$ cat src/rtl/sr_cmd_gen.sv
// Command sequencer for a downstream SR flop. It turns set/clear request pulses
// into sr codes that are held for HOLD_CYCLES and followed by a 00 gap. The
// code 11 is never issued, and requests the flop already satisfies are dropped.
module sr_cmd_gen #(
    parameter int unsigned HOLD_CYCLES  = 2,
    parameter int unsigned GAP_CYCLES   = 1,
    parameter int unsigned CLR_PRIORITY = 1
) (
    input  logic       clk,
    input  logic       rst,
    input  logic       set_req,
    input  logic       clr_req,
    input  logic       q_fb,
    output logic [1:0] sr,
    output logic       busy,
    output logic       conflict,
    output logic [7:0] drop_cnt
);

    localparam int unsigned CNT_W  = 4;
    localparam int unsigned DROP_W = 8;
    localparam logic [CNT_W-1:0] HOLD_LOAD = CNT_W'(HOLD_CYCLES - 1);
    localparam logic [CNT_W-1:0] GAP_LOAD  = CNT_W'((GAP_CYCLES > 0) ? (GAP_CYCLES - 1) : 0);
    localparam logic CLR_WINS = (CLR_PRIORITY != 0);

    localparam logic [1:0] SR_HOLD = 2'b00;
    localparam logic [1:0] SR_SET  = 2'b10;
    localparam logic [1:0] SR_CLR  = 2'b01;

    typedef enum logic [1:0] {
        IDLE     = 2'd0,
        SET_HOLD = 2'd1,
        CLR_HOLD = 2'd2,
        GAP      = 2'd3
    } state_e;

    state_e              state_q,    state_d;
    logic [CNT_W-1:0]    cnt_q,      cnt_d;
    logic                pend_set_q, pend_set_d;
    logic                pend_clr_q, pend_clr_d;
    logic [1:0]          sr_q,       sr_d;
    logic                busy_q,     busy_d;
    logic                conflict_q, conflict_d;
    logic [DROP_W-1:0]   drop_q,     drop_d;

    logic                both_req;
    logic                set_in;
    logic                clr_in;
    logic                pick_set;
    logic                pick_clr;
    logic                serve_set;
    logic                serve_clr;
    logic                redundant;
    logic [1:0]          drop_inc;
    logic [DROP_W:0]     drop_sum;

    // Request capture and arbitration between pending flags.
    always_comb begin
        both_req = set_req & clr_req;
        set_in   = set_req & ~(both_req & CLR_WINS);
        clr_in   = clr_req & ~(both_req & ~CLR_WINS);
        pick_clr = pend_clr_q & (CLR_WINS | ~pend_set_q);
        pick_set = pend_set_q & ~pick_clr;
    end

    // Next-state, pending flags, drop counter and registered output values.
    always_comb begin
        state_d    = state_q;
        cnt_d      = cnt_q;
        serve_set  = 1'b0;
        serve_clr  = 1'b0;
        redundant  = 1'b0;

        case (state_q)
            IDLE: begin
                if (pick_set) begin
                    serve_set = 1'b1;
                    if (q_fb) begin
                        redundant = 1'b1;
                    end else begin
                        state_d = SET_HOLD;
                        cnt_d   = HOLD_LOAD;
                    end
                end else if (pick_clr) begin
                    serve_clr = 1'b1;
                    if (!q_fb) begin
                        redundant = 1'b1;
                    end else begin
                        state_d = CLR_HOLD;
                        cnt_d   = HOLD_LOAD;
                    end
                end
            end
            SET_HOLD, CLR_HOLD: begin
                if (cnt_q == '0) begin
                    if (GAP_CYCLES == 0) begin
                        state_d = IDLE;
                    end else begin
                        state_d = GAP;
                        cnt_d   = GAP_LOAD;
                    end
                end else begin
                    cnt_d = cnt_q - CNT_W'(1);
                end
            end
            GAP: begin
                if (cnt_q == '0) begin
                    state_d = IDLE;
                end else begin
                    cnt_d = cnt_q - CNT_W'(1);
                end
            end
            default: begin
                state_d = IDLE;
            end
        endcase

        // A request sampled on the edge that retires the old one counts as new.
        pend_set_d = (pend_set_q & ~serve_set) | set_in;
        pend_clr_d = (pend_clr_q & ~serve_clr) | clr_in;

        conflict_d = both_req;
        drop_inc   = {1'b0, both_req} + {1'b0, redundant};
        drop_sum   = (DROP_W+1)'(drop_q) + (DROP_W+1)'(drop_inc);
        drop_d     = drop_sum[DROP_W] ? {DROP_W{1'b1}} : drop_sum[DROP_W-1:0];

        case (state_d)
            SET_HOLD: sr_d = SR_SET;
            CLR_HOLD: sr_d = SR_CLR;
            default:  sr_d = SR_HOLD;
        endcase
        busy_d = (state_d != IDLE);
    end

    // State and output registers; reset aborts any command in flight.
    always_ff @(posedge clk or posedge rst) begin
        if (rst) begin
            state_q    <= IDLE;
            cnt_q      <= '0;
            pend_set_q <= 1'b0;
            pend_clr_q <= 1'b0;
            sr_q       <= SR_HOLD;
            busy_q     <= 1'b0;
            conflict_q <= 1'b0;
            drop_q     <= '0;
        end else begin
            state_q    <= state_d;
            cnt_q      <= cnt_d;
            pend_set_q <= pend_set_d;
            pend_clr_q <= pend_clr_d;
            sr_q       <= sr_d;
            busy_q     <= busy_d;
            conflict_q <= conflict_d;
            drop_q     <= drop_d;
        end
    end

    assign sr       = sr_q;
    assign busy     = busy_q;
    assign conflict = conflict_q;
    assign drop_cnt = drop_q;

endmodule

$ cat config.mk
export PLATFORM = asap7
export DESIGN_NAME = sr_cmd_gen
export DESIGN_NICKNAME = d
export VERILOG_FILES = /design/src/rtl/sr_cmd_gen.sv
export SDC_FILE = /design/constraint.sdc
export NUM_CORES = 1
export LEC_CHECK = 0
export BUFFER_PORTS_ARGS = -buffer_cell BUFx2_ASAP7_75t_R
export CORE_UTILIZATION = 55
export CORNER = TC
export DETAILED_ROUTE_END_ITERATION = 10
export PLACE_DENSITY = 0.79
export SYNTH_ARGS = -nofsm -noshare
export SYNTH_HDL_FRONTEND = slang
export SYNTH_SLANG_ARGS = --single-unit
$ cat constraint.sdc
# times in ps, capacitances in fF
create_clock -name clk -period 450 [get_ports clk]
set_input_delay 22.5 -clock clk [delete_from_list [all_inputs] [get_ports clk]]
set_output_delay 22.5 -clock clk [all_outputs]
set_load 0.5 [all_outputs]
==> impl_results.md, run 1 <==
- Maximum vdd drop: 5520 µV
- WHS: 10.6 ps
- Final Hold Fails: 0
- Nets: 142
- Ant. Diodes: 0
- Post-synth top flop: DFFASRHQNx1
- Largest stage delay, worst path: 90 ps
- Drt first pass iters: 2
- Slew HR: 50.4%
- Area grow syn2layout: 21.2%
- Period utilization: 78.7%
- Remaining DRCs: 0
- Antenna-violating nets left: 0
- Worst Tran Pin Value: 159 ps
- Max cap viols: 0
- Post-layout util: 71.6%
- H-tree levels: 1
- # port buffers: 16
- Skew-Pair Late Insertion Delay: 45 ps
- Worst setup SP type: flip-flop
- Internal power: 0.133 mW
- Worst r2r src: state_q[1]
- Slowest CP cell: DFFASRHQNx1
- HP Class: input port to flip-flop
- First-pass GRT wire length: 368 µm
- Hold Crit Start: set_req
- Die Y: 7.17 µm
- Fin crit period: 354 ps
- Avg Vias per Cell: 5.51
- Req. time, crit path: 480 ps
- Vias in the first global route: 816
- Sequential share of the synthesized area: 51.5%
- Number of placement rows: 18
- Yosys reg bits: 20
- RSZ-0062 raised after global routing: false
- Sw frac: 38.5%
- Outcome: finished clean
- Synth top area cells: DFFASRHQNx1, INVx1, AO21x1
- P_leak: 11.2 nW
- Setup Crit Path Kind: flip-flop to flip-flop
- Setup-failing EPs final: 0
- CTS Buf Count: 3
- GPL Wtd Cong: 0.505
- Wirelength, routed: 218 µm
- CTS Sinks: 20
- Clk pin slew, worst setup/hold paths: 31 ps
- Clk_skew: 4.19 ps
- Cell breakdown of the critical path: AND2x2 > OA211x2 > FAx1 > OR5x1 > OR2x6 > NOR3x2 > OR2x2
- Delay-heaviest family, CP: simple AND/OR/NAND/NOR gates
- Synthesized instance count: 97
- Synth Warn #: 1
- Bufs on Longest Clock Path: 2
- All-Layer GR Usage: 5.72%
- Net Sw Power: 0.0833 mW
- Top Ports: 17
- Post_cts resized: 0
- Post-DP HPWL: 178 µm
- Setup bufs post-CTS: 0
- Largest net degree at the start of global routing: 21
- Die W: 7.17 µm
- CP Buf/Inv Count: 0
- Final Instance Area: 17.8 µm²
- Final Max Tran Viols: 0
- Final Power: 0.216 mW
- WP data arrival: 384 ps
- Clock root buffer master: BUFx2
- Fraction of layout cells with a size suffix above 1: 26.1%
- Combinational power share: 45.7%
- Area leader, netlist: DFFASRHQNx1
- Post-synth ARST share: 100%
- Top cell type's share of synthesized area: 51.5%
- Sequential Power Share: 44.5%
- Dpl cell area: 17.5 µm²
- Pwr per Cell Area: 12100 nW/µm²
- CTS tree: built
- Die ar.: 51.5 µm²
- Fin Setup TNS: 0 ps
- Cell variety after synth: 29
- CP Capture Type: flip-flop
- Syn Area/Cell: 0.152 µm²
- Synth Cell Area: 14.7 µm²
- Wire per inst: 1.28 µm
- Initial Utilization: 59.1%
- Global route total overflow: 0
- Worst setup startpoint: state_q[1]
- Core area: 24.9 µm²
- Crit path max fanout: 7
- Fmax: 2.82 GHz
- Clock share of power: 9.8%
- Total number of vias: 937
- Initial DRC count: 19
==> synthesized netlist by cell type (2+ instances only) <==
library cell  count
OA21x2            3
NAND2x1           6
BUFx2             2
AND2x2            3
OR3x1             3
DFFASRHQNx1      20
AOI21x1           3
OAI21x1           3
AO21x1            9
AND3x1            2
INVx1            19
AOI22x1           2
NOR2x1            3
OR2x2             4
==> routing by layer <==
| layer | wire length (µm) | part of all wire, % | up-vias | GRT usage [%] |
|---|---|---|---|---|
| M3 | 103 | 47 | 55 | 10.8 |
| M1 | - | - | 365 | - |
| M2 | 82 | 38 | 507 | 13.3 |
| M7 | 0 | 0 | - | 0 |
| M4 | 23 | 11 | 10 | 1.74 |
| M6 | 0 | 0 | 0 | 0 |
| M5 | 9 | 4.1 | 0 | 2.37 |
==> placed cells by master (no fill, tap or decap) <==
cell         count
BUFx2           21
DFFASRHQNx1     20
TIEHIx1         20
INVx1           19
AO21x1           9
NAND2x1          6
OR2x2            4
OR3x1            3
AOI21x1          3
NOR2x1           3
OA21x2           3
AND2x2           3
OAI21x1          3
AOI22x1          2
AND3x1           2
AND4x1           1
AO32x1           1
OAI22x1          1
AO22x1           1
AND5x1           1
OR5x1            1
OR2x6            1
XNOR2x1          1
OA211x2          1
NOR3x2           1
XOR2x2           1
AOI221x1         1
FAx1             1
==> logic make-up (layout without fill, tap and decap cells) <==
logic type	after synthesis	count (layout)	synth area share [%]
compound gates	25	25	19.0
other cells	1	20	0.297
fa+ha+maj	1	1	1.39
simple gates	26	26	17.9
xor+xnor	2	2	2.28
flops	20	20	51.5
buf+inv	22	40	7.62
==> sequential cells by signal (all words and copies together) (netlist names) <==
| signal | cells |
|---|---|
| drop_cnt | 8 |
| state_q | 2 |
| busy | 1 |
| conflict | 1 |
| sr | 2 |
| pend_set_q | 1 |
| cnt_q | 4 |
| pend_clr_q | 1 |
==> power groups by stage <==
stage | clock [mW] | sequential [mW] | combinational [mW]
floorplan | 0 | 0.0896 | 0.0925
global placement | 0 | 0.0972 | 0.0982
detailed placement | 0 | 0.0978 | 0.0992
CTS | 0.0218 | 0.0961 | 0.0997
global route | 0.0232 | 0.0975 | 0.105
finish | 0.0213 | 0.0962 | 0.0989
==> path summary, 6_finish.rpt <==
| path | end | slack [ps] | cells after the start |
|---|---|---|---|
| setup / recovery | drop_cnt[1] | 96 | 7 |
| hold / removal | pend_set_q | 11 | 3 |
| setup reg to reg | drop_cnt[1] | 96 | 7 |
| hold reg to reg | cnt_q[3] | 59 | 1 |
| max in group asynchronous | cnt_q[0] | 409 | 2 |
| min in group asynchronous | drop_cnt[1] | 11 | 2 |
==> per-stage QoR <==
| stage | setup WS, ps | std cells |
|---|---|---|
| after global placement | 106 | 165 |
| after floorplan | 120 | 116 |
| after CTS | 95.5 | 170 |
| after global routing | 84.7 | 170 |
| after detailed placement | 101 | 165 |
| final | 95.9 | 170 |
==> final cells by class <==
cell class / count / area (µm²)
timing repair buffer: 18 / 1.31
tap: 36 / 1.05
tie: 20 / 0.875
sequential: 20 / 7.58
inverter: 19 / 0.831
clock buffer: 3 / 0.219
multi-input combinational: 54 / 5.98
fill: 137 / 7.09
==> worst min-delay path, cell delays in order <==
cell	delay (ps)
BUFx2	15
BUFx2	18
AO21x1	19
==> timing repair <==
| item | in CTS | in global routing |
|---|---|---|
| hold buffers | 2 | 0 |
| endpoints found under the setup margin | 0 | 0 |
| endpoints found under the hold margin | 3 | 0 |
Note: power is estimated with default switching activity, not from simulation.
==> run 2, diff against run 1 <==
==> constraint.sdc (replaced) <==
# times in ps, capacitances in fF
create_clock -name clk -period 350 [get_ports clk]
set_input_delay 17.5 -clock clk [delete_from_list [all_inputs] [get_ports clk]]
set_output_delay 17.5 -clock clk [all_outputs]
set_load 0.5 [all_outputs]
==> run 2 against run 1 <==
Cell count rose by 2.9%. Largest power group unchanged. Worst setup slack got worse by 67 ps. Die area did not move. Register-to-register slack got worse by 67 ps. Critical path depth rose by 1. Highest routed layer unchanged. Largest cell class unchanged. Clock power rose by 80%.
==> impl_results.md, run 2 (same netlist as run 1, synthesis figures left out) <==
- Largest stage delay, worst path: 67 ps
- M2 WL: 80 µm
- Die ar.: 51.5 µm²
- Max cap viols: 0
- Period utilization: 91.7%
- Outcome: finished clean
- Setup Crit Path Kind: flip-flop to flip-flop
- CP Capture Type: flip-flop
- Levels on crit path: 8
- Flop-to-flop setup slack: 29 ps
- # port buffers: 16
- Dpl cell area: 17.7 µm²
- Bufs on Longest Clock Path: 2
- Post-DP HPWL: 179 µm
- H-tree levels: 1
- WL M3: 110 µm
- Vias in the first global route: 921
- Final Instance Area: 18.4 µm²
- CP Buf/Inv Count: 1
- Setup bufs post-CTS: 0
- Top sig layer: M5
- GPL Wtd Cong: 0.497
- Post-layout util: 73.6%
- M4 routed WL: 22 µm
- HP Class: input port to asynchronous set/reset pin
- Slowest CP cell: DFFASRHQNx1
- WP data arrival: 354 ps
- Most frequent cells in the layout: BUFx2, DFFASRHQNx1, TIEHIx1
- Post_cts resized: 0
- Initial DRC count: 29
- Worst R2R Path Depth: 8
- Worst setup SP type: flip-flop
- Cell breakdown of the critical path: INVx1 > OAI21x1 > OA211x2 > FAx1 > OR5x1 > OR2x6 > NOR3x2 > OR2x2
- Avg Vias per Cell: 5.47
- RSZ-0062 raised after global routing: false
- Global route total overflow: 0
- Skew-Pair Late Insertion Delay: 46 ps
- Ant. Diodes: 0
- Top Ports: 17
- Wirelength, routed: 221 µm
- P_leak: 11.9 nW
- Slew HR: 50.2%
- Total number of vias: 957
- Clk_skew: 4.08 ps
- Antenna-violating nets left: 0
- Initial Utilization: 59.1%
- Hold Buf Count CTS: 3
- Largest net degree at the start of global routing: 21
- Maximum vdd drop: 7120 µV
- Number of placement rows: 18
- Fraction of layout cells with a size suffix above 1: 28.8%
- Fill cells: 135
- Multi-input gate area: 5.98 µm²
- CTS tree: built
- Die W: 7.17 µm
- Fin Setup TNS: 0 ps
- Drt first pass iters: 2
- Worst r2r src: pend_clr_q
- Clk pin slew, worst setup/hold paths: 33 ps
- Wire per inst: 1.26 µm
- Commonest non-fill, non-tap cell in the layout: BUFx2
- Area grow syn2layout: 24.7%
- Worst R2R End: drop_cnt[1]
- Setup-failing EPs final: 0
- Setup crit end: drop_cnt[1]
- Core area: 24.9 µm²
- Crit path max fanout: 6
- Pwr per Cell Area: 16100 nW/µm²
- Fmax: 3.11 GHz
- First-pass GRT wire length: 393 µm
- Final Hold Fails: 0
- Max reg flops: 8
- Remaining DRCs: 0
- Delay-heaviest family, CP: simple AND/OR/NAND/NOR gates
- Clock root buffer master: BUFx2
- CTS Sinks: 20
- Worst setup startpoint: pend_clr_q
- All-Layer GR Usage: 5.96%
- FF/Latch Area: 7.58 µm²
- Fin crit period: 321 ps
- Worst Tran Pin Value: 159 ps
- Final Max Tran Viols: 0
- CTS Buf Count: 3
- Nets: 146
- Die Y: 7.17 µm
- Req. time, crit path: 383 ps
run 2: cell types whose count changed in the layout (fill, tap and decap cells not counted):
cell / change
BUFx2: +1
BUFx3: +3
BUFx8: +1
run 2: per-layer routing:
layer	up-vias	GRT usage [%]
M7	-	0
M6	0	0
M5	0	2.03
M4	10	1.82
M3	60	12.3
M2	512	13.1
M1	375	-
run 2: area by class of cell:
| class | count | area share [%] |
|---|---|---|
| Timing Repair Buffer | 22 | 8.98 |
| Sequential cell | 20 | 41.3 |
| Tap cell | 36 | 5.72 |
| Multi-Input combinational cell | 54 | 32.6 |
| Clock buffer | 4 | 2.14 |
| Inverter | 19 | 4.53 |
| Tie cell | 20 | 4.77 |
run 2: worst register-to-register path, stage by stage (launching register included):
cell	delay (ps)
DFFASRHQNx1	67
INVx1	28
OAI21x1	18
OA211x2	31
FAx1	21
OR5x1	61
OR2x6	36
NOR3x2	21
OR2x2	27
run 2: how the worst min path moves through the flow:
stage            start  cells after the start          end  slack, ps
4_1_cts            rst                      2   pend_set_q          6
2_1_floorplan  clr_req                      1   pend_clr_q         23
6_report           rst                      2  drop_cnt[0]          5
3_3_place_gp   set_req                      2   pend_set_q         43
5_1_grt        clr_req                      3   pend_clr_q          6
3_5_place_dp   set_req                      2   pend_set_q         44
run 2: through the flow:
step	power, mW	setup WS [ps]	instances	hold WS [ps]
after floorplan	0.234	20.1	116	22.9
after detailed placement	0.259	34.6	168	43.6
after CTS	0.297	30.3	175	5.82
after global placement	0.256	39.5	168	43.1
after global routing	0.308	19.9	175	6.19
final	0.296	29.0	175	5.12
run 2: where the power goes:
group | total, mW | switching (mW) | internal, mW | leakage, nW
Sequential | 0.116 | 0.0208 | 0.0953 | 3.64
Clock | 0.0383 | 0.0198 | 0.0184 | 0.443
Combinational | 0.141 | 0.0690 | 0.0723 | 7.84
==> run 3, diff against run 2 <==
--- a/config.mk
+++ b/config.mk
@@ -9,6 +9,7 @@
 export CORE_UTILIZATION = 55
 export CORNER = TC
 export DETAILED_ROUTE_END_ITERATION = 10
+export MAX_ROUTING_LAYER = M5
 export PLACE_DENSITY = 0.79
 export SYNTH_ARGS = -nofsm -noshare
 export SYNTH_HDL_FRONTEND = slang
==> constraint.sdc (replaced) <==
# times in ps, capacitances in fF
create_clock -name clk -period 350 [get_ports clk]
set_input_delay 70 -clock clk [delete_from_list [all_inputs] [get_ports clk]]
set_output_delay 70 -clock clk [all_outputs]
set_load 0.5 [all_outputs]
==> run 3 against run 2 <==
Register-to-register slack worse by 5 ps. Critical path depth stayed put. First-iteration DRC count is 45% higher. Global-route usage is 2.0 points higher. Combinational power hardly changed. Clock skew hardly changed. Largest cell class unchanged. Highest routed layer unchanged.
==> impl_results.md, run 3 (same netlist as run 1, synthesis figures left out) <==
- Outcome: finished clean
- Placed cell count: 168
- CTS Buf Count: 3
- Initial Utilization: 59.1%
- Wire per inst: 1.26 µm
- Fill cells: 138
- Pwr per Cell Area: 15800 nW/µm²
- Slowest CP cell: DFFASRHQNx1
- CP Capture Type: flip-flop
- Routing usage on M3: 11.6%
- CTS tree: built
- Fin crit period: 326 ps
- Vias in the first global route: 869
- Worst R2R Path Depth: 8
- FF/Latch Area: 7.58 µm²
- HP Class: input port to flip-flop
- RSZ-0062 raised after global routing: false
- Clk_skew: 4.10 ps
- Max cap viols: 0
- Skew-Pair Late Insertion Delay: 46 ps
- Crit path max fanout: 6
- M4 Use GR: 2.15%
- Top Ports: 17
- Global route total overflow: 0
- Clk pin slew, worst setup/hold paths: 31 ps
- Bufs on Longest Clock Path: 2
- Wirelength, routed: 216 µm
- CTS Sinks: 20
- Worst Tran Pin Value: 159 ps
- Delay-heaviest family, CP: simple AND/OR/NAND/NOR gates
- Die ar.: 51.5 µm²
- Final Hold Fails: 0
- Multi-input gate area: 5.98 µm²
- Setup bufs post-CTS: 0
- CP Buf/Inv Count: 1
- Maximum vdd drop: 8100 µV
- Post_cts resized: 0
- Setup-failing EPs final: 0
- Most frequent cells in the layout: DFFASRHQNx1, TIEHIx1, INVx1, BUFx2, AO21x1
- H-tree levels: 1
- Area grow syn2layout: 22.0%
- Nets: 143
- Drt first pass iters: 2
- GR Util M2: 13.1%
- Largest stage delay, worst path: 68 ps
- Initial DRC count: 42
- Slew HR: 50.2%
- P_leak: 11.4 nW
- Die W: 7.17 µm
- Setup Crit Path Kind: flip-flop to flip-flop
- Clock root buffer master: BUFx2
- Post-DP HPWL: 174 µm
- GPL Wtd Cong: 0.545
- Remaining DRCs: 0
- Antenna-violating nets left: 0
- Total number of vias: 934
- Die Y: 7.17 µm
- Core area: 24.9 µm²
- Final Power: 0.284 mW
- Max reg flops: 8
- Hold path depth: 2
- Worst setup SP type: flip-flop
- WP data arrival: 355 ps
- Ant. Diodes: 0
- Hold Buf Count CTS: 0
- Fraction of layout cells with a size suffix above 1: 26.7%
- Non-Filler Instances: 171
- Number of placement rows: 18
- Cell breakdown of the critical path: INVx1 > OAI21x1 > OA211x2 > FAx1 > OR5x1 > OR2x6 > NOR3x2 > OR2x2
- All-Layer GR Usage: 7.96%
- Fin Setup TNS: 0 ps
- Fmax: 3.07 GHz
- Gr busiest metal: M2
- Final Max Tran Viols: 0
- First-pass GRT wire length: 385 µm
- Largest net degree at the start of global routing: 21
- Req. time, crit path: 379 ps
- Period utilization: 93.1%
- # port buffers: 16
- Levels on crit path: 8
- Avg Vias per Cell: 5.46
==> run 3: final timing paths <==
kind / start / to / slack, ps
max reg2reg: pend_clr_q / drop_cnt[1] / 24
max: pend_clr_q / drop_cnt[1] / 24
min in group asynchronous: rst / pend_clr_q / 57
max in group asynchronous: rst / drop_cnt[3] / 261
min: clr_req / pend_clr_q / 41
min reg2reg: cnt_q[3] / cnt_q[3] / 58
==> run 3: layer usage <==
layer  up-vias  wire (µm)  share of wire, %
M1         368          -                 -
M2         509         81                38
M3          46        102                47
M4          11         22                10
M5           0          9               4.2
M6           0          0                 0
M7           -          0                 0
==> run 3: final cells by class <==
cell class,instances,share of cell area (%)
Inverter,19,4.63
Tie cell,20,4.87
Clock buffer,3,1.22
Sequential cell,20,42.2
Tap cell,36,5.84
Multi-Input combinational cell,54,33.3
Timing Repair Buffer,19,7.95
==> run 3: where the power goes <==
part,total [mW],switching [mW],internal [mW]
Combinational,0.140,0.0688,0.0715
Sequential,0.116,0.0208,0.0954
Clock,0.0276,0.0187,0.00897
==> run 3: stage by stage <==
stage	utilization, %	hold slack [ps]	setup WS, ps	cell area (µm²)
2_1_floorplan	-	56.5	20.1	15.6
3_3_place_gp	71.2	58.3	36.7	17.7
3_5_place_dp	71.2	59.7	32.0	17.7
4_1_cts	72.0	40.1	25.6	18.0
5_1_grt	72.0	38.1	15.7	18.0
6_report	72.0	40.7	24.1	18.0
==> run 3: worst register-to-register path, stage delays in order (launching register included) <==
cell and delay [ps]:
DFFASRHQNx1 68, INVx1 29, OAI21x1 17, OA211x2 31, FAx1 21, OR5x1 62
OR2x6 36, NOR3x2 20, OR2x2 27
